==> config.mk <==
export PLATFORM = ihp-sg13g2
export DESIGN_NAME = uart_msg_scheduler
export DESIGN_NICKNAME = d
export VERILOG_FILES = /design/src/rtl/uart_msg_scheduler.sv
export SDC_FILE = /design/constraint.sdc
export NUM_CORES = 1
export LEC_CHECK = 0
export ABC_AREA = 1
export ABC_CLOCK_PERIOD_IN_PS = 1900
export BUFFER_PORTS_ARGS = -buffer_cell sg13g2_buf_2
export CAP_MARGIN = 20
export CORE_MARGIN = 20
export CORE_UTILIZATION = 53
export CTS_BUF_LIST = sg13g2_buf_8
export DETAILED_ROUTE_END_ITERATION = 8
export PLACE_DENSITY = 0.81
export SYNTH_ARGS = -nofsm -noshare
export SYNTH_HDL_FRONTEND = slang
export SYNTH_SLANG_ARGS = --single-unit
==> constraint.sdc <==
create_clock -name clk_50 -period 1.9 [get_ports clk_50]
set_input_delay 0.57 -clock clk_50 [delete_from_list [all_inputs] [get_ports clk_50]]
set_output_delay 0.57 -clock clk_50 [all_outputs]
set_load 0.05 [all_outputs]
==> src/rtl/uart_msg_scheduler.sv <==
// uart_msg_scheduler: round-robin framer sharing one UART byte transmitter among three event sources
// Ports: clk_50/rst system clock and synchronous active-high reset;
//        req_stb/req_data0..2 per-source request strobes and payloads;
//        tx_data/tx_valid/tx_ready byte handshake toward the UART;
//        busy (any non-IDLE state), pending (per-source buffered request), drop_cnt (saturating drops).
module uart_msg_scheduler #(
    parameter logic [7:0] HDR0 = 8'h43,
    parameter logic [7:0] HDR1 = 8'h4E,
    parameter logic [7:0] HDR2 = 8'h45,
    parameter logic [7:0] TERM = 8'h23,
    parameter int         GAP  = 50
) (
    input  logic       clk_50,
    input  logic       rst,
    input  logic [2:0] req_stb,
    input  logic [7:0] req_data0,
    input  logic [7:0] req_data1,
    input  logic [7:0] req_data2,
    output logic [7:0] tx_data,
    output logic       tx_valid,
    input  logic       tx_ready,
    output logic       busy,
    output logic [2:0] pending,
    output logic [7:0] drop_cnt
);
    typedef enum logic [2:0] {IDLE, HDR, PAY, TRM, WAIT} state_t;
    localparam logic [15:0] GAP_M1 = GAP == 0 ? 16'd0 : 16'(GAP - 1);
    state_t      state, state_n;
    logic [7:0]  req_data [3];
    logic [7:0]  pay_buf [3];
    logic [7:0]  msg_pay, msg_pay_n, tx_data_n, hdr_sel, pay_sel;
    logic [15:0] gap_cnt, gap_cnt_n;
    logic [1:0]  last, c1, c2, sel;
    logic [2:0]  gclr, drops, pending_n;
    logic [8:0]  drop_sum;
    logic        grant, accept, tx_valid_n;
    assign busy = state != IDLE;
    always_comb begin
        req_data[0] = req_data0;
        req_data[1] = req_data1;
        req_data[2] = req_data2;
        accept = tx_valid & tx_ready;
        grant = state == IDLE && |pending;
        // search order last+1, last+2, last (mod 3)
        c1 = last == 2'd2 ? 2'd0 : last + 2'd1;
        c2 = last == 2'd0 ? 2'd2 : last - 2'd1;
        sel = pending[c1] ? c1 : pending[c2] ? c2 : last;
        hdr_sel = sel == 2'd0 ? HDR0 : sel == 2'd1 ? HDR1 : HDR2;
        pay_sel = sel == 2'd0 ? pay_buf[0] : sel == 2'd1 ? pay_buf[1] : pay_buf[2];
        gclr = grant ? 3'b001 << sel : 3'b000;
        // a strobe landing on its own grant clear refills the buffer instead of dropping
        drops = req_stb & pending & ~gclr;
        pending_n = (pending & ~gclr) | req_stb;
        drop_sum = {1'b0, drop_cnt} + 9'(drops[0]) + 9'(drops[1]) + 9'(drops[2]);
        state_n = state;
        tx_data_n = tx_data;
        msg_pay_n = msg_pay;
        gap_cnt_n = gap_cnt;
        case (state)
            IDLE: if (grant) begin
                state_n = HDR;
                tx_data_n = hdr_sel;
                msg_pay_n = pay_sel;
            end
            HDR: if (accept) begin
                state_n = PAY;
                tx_data_n = msg_pay;
            end
            PAY: if (accept) begin
                state_n = TRM;
                tx_data_n = TERM;
            end
            TRM: if (accept) begin
                state_n = GAP == 0 ? IDLE : WAIT;
                gap_cnt_n = GAP_M1;
            end
            WAIT: if (gap_cnt == 16'd0) state_n = IDLE;
                  else gap_cnt_n = gap_cnt - 16'd1;
            default: state_n = IDLE;
        endcase
        tx_valid_n = state_n == HDR || state_n == PAY || state_n == TRM;
    end
    always_ff @(posedge clk_50) begin
        if (rst) begin
            state <= IDLE;
            tx_valid <= 1'b0;
            tx_data <= 8'h00;
            msg_pay <= 8'h00;
            gap_cnt <= 16'd0;
            pending <= 3'b000;
            drop_cnt <= 8'd0;
            last <= 2'd2;
        end else begin
            state <= state_n;
            tx_valid <= tx_valid_n;
            tx_data <= tx_data_n;
            msg_pay <= msg_pay_n;
            gap_cnt <= gap_cnt_n;
            pending <= pending_n;
            drop_cnt <= drop_sum > 9'd255 ? 8'hFF : drop_sum[7:0];
            if (grant) last <= sel;
        end
    end
    always_ff @(posedge clk_50) begin
        for (int i = 0; i < 3; i++)
            if (!rst && req_stb[i] && (!pending[i] || gclr[i])) pay_buf[i] <= req_data[i];
    end
endmodule

# Word level (Yosys, flattened, before mapping)
# Memory sizes are Yosys's and may differ from the RTL's.
# Index checks and enable logic that the tools add are counted.
# word_totals
ff_bits	49
wordCells	99
ramBits	24
memories	1
# classes
bitwise	6
shift	1
n_lt_le_gt_ge	3
reduce_logical	27
muxes	33
n_eq_ne	14
addsub	6
# mem_list
name	depth	width	read_ports	rd_clocked_by_memory_dff	wr	line_no	rtl
pay_buf	3	8	3	0	3	30	logic [7:0] pay_buf [3];
# ops
op	count
2-to-1 mux 8 bit	6
2-to-1 mux 16 bit	2
one-hot mux 16 bit (2 select lines)	1
one-hot mux 8 bit (3 select lines)	1
adder 9 x 1 -> 9 bit	2
2-to-1 mux 3 bit	6
logical NOT 16 bit	1
subtractor 16 x 1 -> 16 bit (second input constant)	1
one-hot mux 3 bit (5 select lines)	1
equality test 3 x 2 -> 1 bit (second input constant)	4
inequality test 2 bit (second input constant)	5
adder 8 x 1 -> 9 bit	1
AND 3 bit	3
greater-than comparator 9 x 8 -> 1 bit (second input constant)	1
2-to-1 mux 1 bit	8
2-to-1 mux 2 bit	4
2-to-1 mux 4 bit	2
logical AND 1 bit	7
equality test 3 x 1 -> 1 bit (second input constant)	2
< comparator 2 x 3 -> 1 bit (second input constant)	2
nonzero test 3 bit	2
logical OR 1 bit	5
binary-select mux 1 bit (select 2 bit)	2
logical NOT 1 bit	4
other kinds (16)	17

# Depth between registers and ports, before layout
# Gate-level depths: netlist of run 1.
# logic_depth
word_depth	15
depth_mapped	20
depth_no_buf	20

# Worst setup path before layout of run 1
# Ideal clock, no wire load.
# synth_path
path_kind	register to register
startpoint	reg pending[0]
endpoint	reg drop_cnt[1]
path_buffers	0
slack_ns	-0.167
arrival_ns	1.941
stages_incl_launch_ff	14
period_less_slack_ns	2.067
path_cell_list	dfrbpq_1 > nand2_1 > nor2b_1 > a21oi_2 > nand3_1 > nand3_1 > nand2b_1 > nand3_1 > nand3_1 > o21ai_1 > nand3_1 > nor3_2 > nand3_1 > a21oi_1
# synth_via
elab_chain_cells	13
word_cells_on_any_way	18
# synth_lines
item	line_no	rtl
from (decl)	23	output logic [2:0] pending,
from (signal assigned)	99	pending <= pending_n;
binary-select mux 1 bit (select 2 bit)	47	sel = pending[c1] ? c1 : pending[c2] ? c2 : last;
2-to-1 mux 1 bit (implied by the code)	47	
2-to-1 mux 2 bit (2 in a row)	47	
left shift 1 x 2 -> 3 bit	50	gclr = grant ? 3'b001 << sel : 3'b000;
2-to-1 mux 3 bit	50	
NOT 3 bit	52	drops = req_stb & pending & ~gclr;
AND 3 bit *	52	
adder 8 x 1 -> 9 bit	54	drop_sum = {1'b0, drop_cnt} + 9'(drops[0]) + 9'(drops[1]) + 9'(drops[2]);
adder 9 x 1 -> 9 bit	54	
adder 9 x 1 -> 9 bit *	54	
greater-than comparator 9 x 8 -> 1 bit	100	drop_cnt <= drop_sum > 9'd255 ? 8'hFF : drop_sum[7:0];
2-to-1 mux 8 bit *	100	
to (signal assigned)	100	
to (decl)	24	output logic [7:0] drop_cnt
# Mark *: on every way between the ends. The rest lies on a longest branch, timed or not. The select of a mux whose other input is x is not followed.
# A chain may end at the register's enable or synchronous reset.

# Worst setup path in the final report of run 1
# layout_path
startpoint	reg last[1]
endpoint	reg drop_cnt[0]
# layout_via
elab_chain_cells	15
word_cells_on_any_way	21
# layout_lines
item	line_no	rtl
from (decl)	33	logic [1:0] last, c1, c2, sel;
from (signal assigned)	101	if (grant) last <= sel;
subtractor 2 x 1 -> 2 bit or logical NOT 2 bit (tied branches)	46	c2 = last == 2'd0 ? 2'd2 : last - 2'd1;
2-to-1 mux 2 bit	46	
binary-select mux 1 bit (select 2 bit)	47	
2-to-1 mux 1 bit (implied by the code)	47	
2-to-1 mux 2 bit	47	
2-to-1 mux 2 bit *	47	
left shift 1 x 2 -> 3 bit *	50	
2-to-1 mux 3 bit *	50	
NOT 3 bit *	52	
AND 3 bit *	52	
adder 8 x 1 -> 9 bit	54	
adder 9 x 1 -> 9 bit	54	
adder 9 x 1 -> 9 bit *	54	
greater-than comparator 9 x 8 -> 1 bit	100	
2-to-1 mux 8 bit *	100	
# Marked as above.

==> impl_metrics.yaml, run 1 <==
outcome:
  status: "finished, violations left"
  failed_checks: "max-fanout violations, negative setup slack"
critical_path:
  startpoint_type: "flop"
  r2r-end: "drop_cnt[0]"
  crit_chain: "xnor2_1, nand2_2, nand2_2, a21oi_2, nand3_1, nand3_1, nand2b_1, nand3_1, nand3_1, o21ai_1, nand3_1, nor3_2, nand3_1, buf_4, a21oi_2"
  worstSetupEndpointType: "flop"
  critPathArrivalTime_ns: 2.13
  r2r-start: "last[1]"
  worst-path-buf-inv: 1
  slowest_delay_ns: 0.20
  cp_max_fo: 5
  worstSetupPathType: "flop to flop"
  cpMostUsedCell: "nand3_1"
  path_delay_family: "simple AND/OR/NAND/NOR gates"
  cp_slowest_cell: "dfrbpq_2"
  r2r_cells: 15
  rrSetupSlack_ns: -0.14
  cp_data_required_time_ns: 2.00
clock_network:
  cts_hold_buf: 0
  cts_sinks: 73
  cts.htree.levels: 4
  cts_tree: "done"
  root_buffer: "buf_8"
  cts_inserted_buffers: 17
  clockBufferDepth: 2
  clkTransAtPathRegs_ns: 0.03
  clock_latency_ns: 0.23
global_route:
  grt_pass1_wl_um: 19500
  grt_pass1_vias: 3167
  grt_max_degree: 17
  overflow: 0
  track_usage: 0.07837
  antenna_found_initial: 0
place:
  io_buffers: 50
  place_worst_setup_slack_ns: -0.1749
  dp.cells: 523
  gp_congestion: 0.4995
  hpwl_um: 9142
drt:
  drt_iter0_markers: 214
  vias: 3139
  routedWlPerCell_um: 21.59
  drt_wl_total_um: 12690
  drc: 0
  firstDrtPassIters: 5
  via_per_inst: 5.338
  ant_nets: 0
timing:
  finalCritPeriodShare: 1.072
  worst_pin_slew_ns: 0.4704
  finClkSkew_ns: 0.003135
  rsz0062_at_grt: "yes"
  hold_violations: 0
  relSlewSlack: 0.8124
  drv_fanout: 1
  slew_viol_final: 0
  min_period_ns: 2.038
  max_freq_mhz: 490.7
  worst_slack_ns: -0.1377
  setup_violations: 18
  hold_ws_ns: 0.2901
synthesis:
  synthDistinctLibCells: 28
  ys_ff_latch: 73
  syn-cell-area_um2: 6403
  yosysSeqAreaShare: 0.5585
  synth_top_area_frac: 0.5585
  ys.flop_type: "dfrbpq_1"
  yosysMostFrequentCell: "dfrbpq_1"
  yosys_warnings: 2
  avgSynthCellArea_um2: 17.12
  synth_top_area_cell: "dfrbpq_1"
  synthTopCellsByCount: "dfrbpq_1 (73), a21oi_1 (63), nand2_1 (37)"
  synth.area.top_cells: "dfrbpq_1 (56%), a21oi_1 (8.9%), mux2_1 (6.8%), o21ai_1 (5.0%), nand2_1 (4.2%)"
  syn-instance-count: 374
floorplan:
  start_util: 0.5528
  die_x_um: 149.9
  rows: 28
  pin_count: 51
  core-area_um2: 11580
  taps: 0
  die_y_um: 149.9
  dieArea_um2: 22470
finish:
  area_growth_pct: 32.22
  antenna_cells: 0
  nNetsFinal: 605
  utilization: 0.7309
  num-fill-cells: 509
  finalNonFillerCells: 588
  drive_above_1_share: 0.2126
min_path:
  min_path_cells: 1
  min_to: "gap_cnt[15]"
  hold_class: "flop to flop"
  min_from: "gap_cnt[15]"
power:
  vdd_drop_max_v: 0.005709
  comb_power_share: 0.173
  p_clk_frac: 0.257
  power.switching_mw: 0.9936
  power.density_nw_per_um2: 512.5
  switching_share: 0.2290
  internal_power_mw: 3.345
  p_leak_nw: 253.3
  seq_power_share: 0.570
run:
  maxCapViolCount: 0
-- how the worst max path moves through the flow --
stage | from | endpoint | slack, ns | cells past startpoint
2_1_floorplan | pending[1] | drop_cnt[1] | -0.06 | 14
3_3_place_gp | gap_cnt[1] | gap_cnt[11] | -0.01 | 19
3_5_place_dp | last[1] | drop_cnt[3] | -0.17 | 15
4_1_cts | gap_cnt[1] | gap_cnt[1] | 0.0007 | 20
5_1_grt | last[1] | drop_cnt[3] | -0.24 | 16
6_report | last[1] | drop_cnt[0] | -0.14 | 15
-- registers in the layout, indices dropped and copies added (netlist names) --
| signal | cells |
|---|---|
| tx_data | 8 |
| tx_valid | 1 |
| gap_cnt | 16 |
| last | 2 |
| drop_cnt | 8 |
| pay_buf | 24 |
| pending | 3 |
| state | 3 |
| msg_pay | 8 |
-- stage by stage --
stage / TNS [ns] / power, mW / area, um^2
6_report: -1.030 / 4.339 / 8466
5_1_grt: -5.379 / 4.516 / 8466
4_1_cts: 0 / 4.300 / 8194
3_5_place_dp: -1.799 / 3.156 / 7582
3_3_place_gp: -0.05619 / 3.125 / 7582
2_1_floorplan: -0.3613 / 2.940 / 6935
-- what timing repair did --
item,4_1_cts,5_1_grt
gates cloned,0,0
pin swaps,6,19
setup buffers,15,20
endpoints found under the setup margin,24,33
resized for setup,5,25
-- cell usage in the layout, fill, tap and decap left out --
| cell type | instances |
|---|---|
| inv_2 | 3 |
| a22oi_1 | 10 |
| nor4_1 | 1 |
| dfrbpq_2 | 7 |
| and2_1 | 3 |
| buf_8 | 21 |
| nand4_1 | 2 |
| buf_2 | 52 |
| nand3_1 | 10 |
| a21oi_2 | 9 |
| and3_1 | 1 |
| tiehi | 73 |
| xnor2_1 | 4 |
| a21oi_1 | 55 |
| nor2_2 | 13 |
| nand2_1 | 30 |
| buf_4 | 1 |
| a221oi_1 | 1 |
| nand2b_2 | 3 |
| nor2b_1 | 1 |
| nand2b_1 | 13 |
| inv_4 | 4 |
| mux2_1 | 24 |
| buf_1 | 67 |
| nor2_1 | 14 |
| inv_1 | 46 |
| nor3_1 | 7 |
| nor3_2 | 2 |
| o21ai_1 | 35 |
| nand2_2 | 10 |
| dfrbpq_1 | 66 |
-- metal layers --
metal,part of all wire,global-route usage,vias up,routed length (um)
Metal1,-,-,1668,-
Metal2,0.57,0.2065,1384,7182
Metal4,0.031,0,0,394
Metal5,0,0,-,0
Metal3,0.40,0.1176,87,5116
-- cells by family (layout without fill, tap and decap cells) --
logic type | Yosys count | count (layout) | synth area share
multiplexers | 24 | 24 | 0.06801
buffers and inverters | 52 | 194 | 0.05186
flip-flops | 73 | 73 | 0.5585
other | 1 | 73 | 0.001134
AO/OA/AOI/OAI | 110 | 110 | 0.1603
AND/OR/NAND/NOR | 110 | 110 | 0.1510
XOR/XNOR | 4 | 4 | 0.009068
-- final cells by class --
class | count | area [um^2] | share of cell area
Sequential cell | 73 | 3589 | 0.4239
Multi-Input combinational cell | 248 | 2564 | 0.3028
Timing Repair Buffer | 124 | 1067 | 0.1260
Tie cell | 73 | 529.8 | 0.06258
Clock buffer | 17 | 401.0 | 0.04736
Inverter | 38 | 234.1 | 0.02765
Clock inverter | 15 | 81.65 | 0.009644
-- power groups by stage --
stage               sequential [mW]  combinational, mW  clock [mW]
finish                         2.47              0.749        1.12
global route                   2.49              0.821        1.20
CTS                            2.48              0.694        1.13
detailed placement             2.49              0.664           0
global placement               2.48              0.640           0
floorplan                      2.56              0.384           0
Power figures use the tool's default switching activity.
==> run 2, diff against run 1 <==
Settings changed: SETUP_SLACK_MARGIN set to 0.05.
==> run 2 against run 1 <==
Against the previous run:
- the flow still finishes with violations (max-fanout violations, negative setup slack)
- sequential cell count did not move
- cell area rose by 3.8%
- non-clock buffer count increased by 39
- sequential power hardly changed
- register-to-register slack got worse by 0.08 ns
- setup slack lost 0.083 ns
- highest routed layer unchanged
- cell count rose by 6.6%
- global-route usage rose by 0.58 points
- sequential share of layout area decreased by 1.5 points
- clock-buffer cell count unchanged
==> impl_metrics.yaml, run 2 (synthesis results as in run 1) <==
outcome:
  status: "finished, violations left"
  failed_checks: "max-fanout violations, negative setup slack"
drt:
  routedWlPerCell_um: 22.13
  wl_metal2_um: 7546
  firstDrtPassIters: 4
  drt_wl_total_um: 13880
  wl_metal3_um: 5499
  drt_iter0_markers: 223
  drc: 0
  via_per_inst: 5.400
  ant_nets: 0
  wl_metal4_um: 832
  vias: 3386
min_path:
  min_to: "gap_cnt[14]"
  hold_class: "flop to flop"
  min_from: "gap_cnt[14]"
  min_path_cells: 2
timing:
  worst_slack_ns: -0.2206
  finalCritPeriodShare: 1.116
  setup_violations: 25
  worst_pin_slew_ns: 0.4936
  finalSetupTns_ns: -4.529
  max_freq_mhz: 471.6
  finClkSkew_ns: 0.004835
  relSlewSlack: 0.8031
  drv_fanout: 1
  hold_violations: 0
  rsz0062_at_grt: "yes"
  slew_viol_final: 0
  min_period_ns: 2.121
floorplan:
  dieArea_um2: 22470
  die_x_um: 149.9
  rows: 28
  start_util: 0.5528
  core-area_um2: 11580
  pin_count: 51
  die_y_um: 149.9
  taps: 0
global_route:
  antenna_found_initial: 0
  grt_pass1_wl_um: 20980
  grt_max_degree: 17
  track_usage: 0.08413
  overflow: 0
  grt_pass1_vias: 3348
critical_path:
  crit_start: "gap_cnt[1]"
  r2r-end: "gap_cnt[13]"
  rrSetupSlack_ns: -0.22
  worstSetupPathType: "flop to flop"
  cp_data_required_time_ns: 1.99
  r2r-start: "gap_cnt[1]"
  critPathArrivalTime_ns: 2.22
  worstSetupEndpointType: "flop"
  cp_max_fo: 6
  r2r_cells: 20
  startpoint_type: "flop"
power:
  vdd_drop_max_v: 0.01079
  power.density_nw_per_um2: 499.8
  p_leak_nw: 240.4
finish:
  drive_above_1_share: 0.2217
  nNetsFinal: 644
  layout_commonest_cell: "buf_1"
  finalNonFillerCells: 627
  area_growth_pct: 37.18
  layout_common_cells: "buf_1 (101), tiehi (73), dfrbpq_1 (66)"
  largest_register_ffs: 24
  reg_top3: "pay_buf (24), gap_cnt (16)"
  antenna_cells: 0
  regMostFlops: "pay_buf"
clock_network:
  cts_sinks: 73
  cts_hold_buf: 0
  cts_tree: "done"
  root_buffer: "buf_8"
  clock_latency_ns: 0.23
  cts.htree.levels: 4
  clkTransAtPathRegs_ns: 0.03
  cts_inserted_buffers: 17
  clockBufferDepth: 2
place:
  io_buffers: 50
  gp_congestion: 0.4934
  dp.cells: 523
  place_worst_setup_slack_ns: -0.1140
  hpwl_um: 9178
run:
  maxCapViolCount: 0
[run 2: cell types whose count changed in the layout (fill, tap and decap cells not counted)]
| cell | delta |
|---|---|
| buf_1 | +34 |
| buf_4 | +2 |
| a21oi_1 | -3 |
| nor2_2 | +2 |
| buf_8 | -2 |
| a21oi_2 | +3 |
| inv_1 | -3 |
| nor2b_2 | +1 |
| nor2_1 | -2 |
| nor2b_1 | -1 |
| buf_2 | +5 |
| inv_4 | +3 |
[run 2: what timing repair did]
action / CTS / global route
endpoints found under the setup margin: 24 / 34
pin swaps: 12 / 20
setup buffers: 48 / 30
gates resized for setup: 12 / 32
[run 2: stage by stage]
| stage | instance area, um^2 | util | hold slack (ns) | power (mW) |
|---|---|---|---|---|
| 6_report | 8784 | 0.7583 | 0.2992 | 4.390 |
| 5_1_grt | 8784 | 0.7583 | 0.3153 | 4.563 |
| 4_1_cts | 8482 | 0.7323 | 0.2954 | 4.347 |
| 3_5_place_dp | 7601 | 0.6562 | 0.2844 | 3.166 |
| 3_3_place_gp | 7601 | 0.6562 | 0.2830 | 3.135 |
| 2_1_floorplan | 6951 | - | 0.2654 | 2.940 |
[run 2: metal layers]
metal   GRT usage  part of all wire  up-vias
Metal4          0             0.060        0
Metal3     0.1238              0.40      132
Metal2     0.2248              0.54     1504
Metal5          0                 0        -
Metal1          -                 -     1750
[run 2: how the worst max path moves through the flow]
stage	endpoint	cells past startpoint
CTS	gap_cnt[4]	20
finish	gap_cnt[13]	20
floorplan	drop_cnt[1]	14
global route	gap_cnt[5]	20
detailed placement	drop_cnt[1]	15
global placement	drop_cnt[5]	9
[run 2: cell type report]
class                           count  area, um^2
Sequential cell                    73        3589
Fill cell                         476        2800
Multi-Input combinational cell    248        2591
Timing Repair Buffer              163        1341
Tie cell                           73       529.8
Clock buffer                       17       401.0
Inverter                           38       250.4
Clock inverter                     15       81.65
[run 2: critical path: stages (launching register included)]
cell,delay (ns)
dfrbpq_2,0.19
nor3_2,0.10
inv_1,0.07
nor2_2,0.08
nand2b_2,0.07
nor2_2,0.07
nand2b_1,0.10
nor2_2,0.10
nand2b_2,0.08
nor2_2,0.06
nand2b_1,0.11
nor2_2,0.10
nand2b_2,0.07
nor2_2,0.07
nand2b_1,0.10
o21ai_1,0.17
nand2_2,0.14
buf_1,0.12
inv_4,0.05
o21ai_1,0.08
a21oi_1,0.08
[run 2: where the power goes]
part	total, mW	internal [mW]	switching (mW)
Clock	1.11	0.674	0.437
Sequential	2.48	2.38	0.0971
Combinational	0.800	0.311	0.490
==> run 3, diff against run 2 <==
==> constraint.sdc (replaced) <==
create_clock -name clk_50 -period 1.9 [get_ports clk_50]
set_input_delay 0.19 -clock clk_50 [delete_from_list [all_inputs] [get_ports clk_50]]
set_output_delay 0.19 -clock clk_50 [all_outputs]
set_load 0.05 [all_outputs]
==> run 3 against run 2 <==
Against the previous run:
- the run still ends with max-fanout violations, negative setup slack unresolved
- sequential share of layout area hardly changed
- global-route usage is 0.20 points lower
- clock-buffer cell count stayed put
- clock skew increased by 0.0037 ns
- hold slack lost 0.16 ns
- sequential cell count is the same
- clock power hardly changed
- routed wire length down 2.2%
- critical path type unchanged
==> impl_metrics.yaml, run 3 (synthesis results as in run 1) <==
global_route:
  overflow: 0
  grt_max_degree: 17
  grt_pass1_vias: 3271
  track_usage: 0.08213
  antenna_found_initial: 0
  grt_pass1_wl_um: 20310
drt:
  routedWlPerCell_um: 21.57
  vias: 3421
  drt_wl_total_um: 13570
  via_per_inst: 5.439
  drt_iter0_markers: 228
  firstDrtPassIters: 4
  ant_nets: 0
  drc: 0
finish:
  antenna_cells: 0
  regMostFlops: "pay_buf"
  area_growth_pct: 37.04
  drive_above_1_share: 0.2114
  fin_area_um2: 8774
  nNetsFinal: 646
  utilization: 0.7575
  reg_top3: "pay_buf (24), gap_cnt (16)"
  layout_common_cells: "buf_1 (103), tiehi (73), dfrbpq_1 (67)"
  num-fill-cells: 479
  layout_commonest_cell: "buf_1"
  largest_register_ffs: 24
timing:
  slew_viol_final: 0
  min_period_ns: 2.060
  rsz0062_at_grt: "yes"
  hold_violations: 0
  setup_violations: 24
  worst_pin_slew_ns: 0.5171
  finalCritPeriodShare: 1.084
  worst_slack_ns: -0.1605
  relSlewSlack: 0.7938
  finClkSkew_ns: 0.008546
  drv_fanout: 1
  max_freq_mhz: 485.3
critical_path:
  cp_max_fo: 3
  cp_data_required_time_ns: 2.00
  startpoint_type: "flop"
  worstSetupPathType: "flop to flop"
  critPathArrivalTime_ns: 2.16
  worstSetupEndpointType: "flop"
place:
  hpwl_um: 8794
  gp_congestion: 0.4943
  place_worst_setup_slack_ns: -0.08563
  io_buffers: 50
  placed_area_um2: 7573
floorplan:
  rows: 28
  taps: 0
  dieArea_um2: 22470
  start_util: 0.5528
  die_y_um: 149.9
  pin_count: 51
  core-area_um2: 11580
  die_x_um: 149.9
power:
  power.density_nw_per_um2: 492.9
  vdd_drop_max_v: 0.004281
  power_mw: 4.325
  p_leak_nw: 239.0
clock_network:
  cts.htree.levels: 4
  clock_latency_ns: 0.23
  clockBufferDepth: 2
  cts_sinks: 73
  root_buffer: "buf_8"
  clkTransAtPathRegs_ns: 0.03
  cts_hold_buf: 0
  cts_inserted_buffers: 17
  cts_tree: "done"
min_path:
  hold_class: "primary input to flop"
run:
  maxCapViolCount: 0
outcome:
  status: "finished, violations left"
  failed_checks: "max-fanout violations, negative setup slack"
## run 3: changes by cell type in the layout (fill, tap and decap cells not counted)
cell / delta
buf_1: +2
inv_2: +1
inv_8: +1
dfrbpq_1: +1
inv_1: +2
a21oi_1: +2
a21oi_2: -2
inv_4: -4
nor2b_2: -1
nor2b_1: +1
dfrbpq_2: -1
## run 3: critical path, stage by stage, from the launching register on
cell and delay (ns):
dfrbpq_1 0.19, nor3_2 0.12, inv_1 0.06, nor2_2 0.07
nand2b_2 0.07, nor2_2 0.08, nand2b_1 0.09, nor2_2 0.09
nand2b_2 0.07, nor2_2 0.07, nand2b_1 0.11, nor2_2 0.09
nand2b_2 0.06, nor2_2 0.07, nand2b_1 0.08, o21ai_1 0.15
nand2_2 0.12, buf_4 0.11, o21ai_1 0.05, nand2_1 0.10
a21oi_2 0.07
## run 3: layout make-up
class	instances	area, um^2	share of cell area
clock buffer	17	401.0	0.04570
sequential	73	3587	0.4088
inverter	38	243.1	0.02771
multi-input combinational	248	2576	0.2936
tie	73	529.8	0.06038
timing repair buffer	165	1355	0.1545
clock inverter	15	81.65	0.009305
## run 3: path summary, 6_finish.rpt
path / slack, ns / end / cells past startpoint / from
hold / removal: 0.14 / drop_cnt[0] / 2 / rst
setup reg to reg: -0.16 / gap_cnt[2] / 20 / gap_cnt[2]
hold reg to reg: 0.30 / gap_cnt[15] / 1 / gap_cnt[15]
setup / recovery: -0.16 / gap_cnt[2] / 20 / gap_cnt[2]
## run 3: timing repair
item | CTS | global route
resized for setup | 9 | 25
setup buffers | 48 | 40
endpoints found under the setup margin | 24 | 25
pin swaps | 13 | 19
## run 3: where the power goes
| group | internal (mW) | switching (mW) | total [mW] |
|---|---|---|---|
| clock | 0.674 | 0.449 | 1.12 |
| sequential | 2.38 | 0.0927 | 2.47 |
| combinational | 0.276 | 0.453 | 0.728 |
| total | 3.33 | 0.994 | 4.33 |
## run 3: per-stage QoR
step | instances | hold slack, ns | TNS [ns]
after detailed placement | 519 | 0.2920 | -0.4661
after global routing | 629 | 0.1163 | -6.451
final | 629 | 0.1386 | -2.225
after global placement | 519 | 0.2758 | 0
after CTS | 599 | 0.1173 | 0
after floorplan | 446 | 0.2654 | -0.3613
## run 3: metal layers
layer | wire length, um | global-route usage | part of all wire
Metal2 | 7278 | 0.2134 | 0.54
Metal3 | 5558 | 0.1211 | 0.41
Metal4 | 724 | 0.005835 | 0.053
Metal5 | 4 | 0 | 0.00029
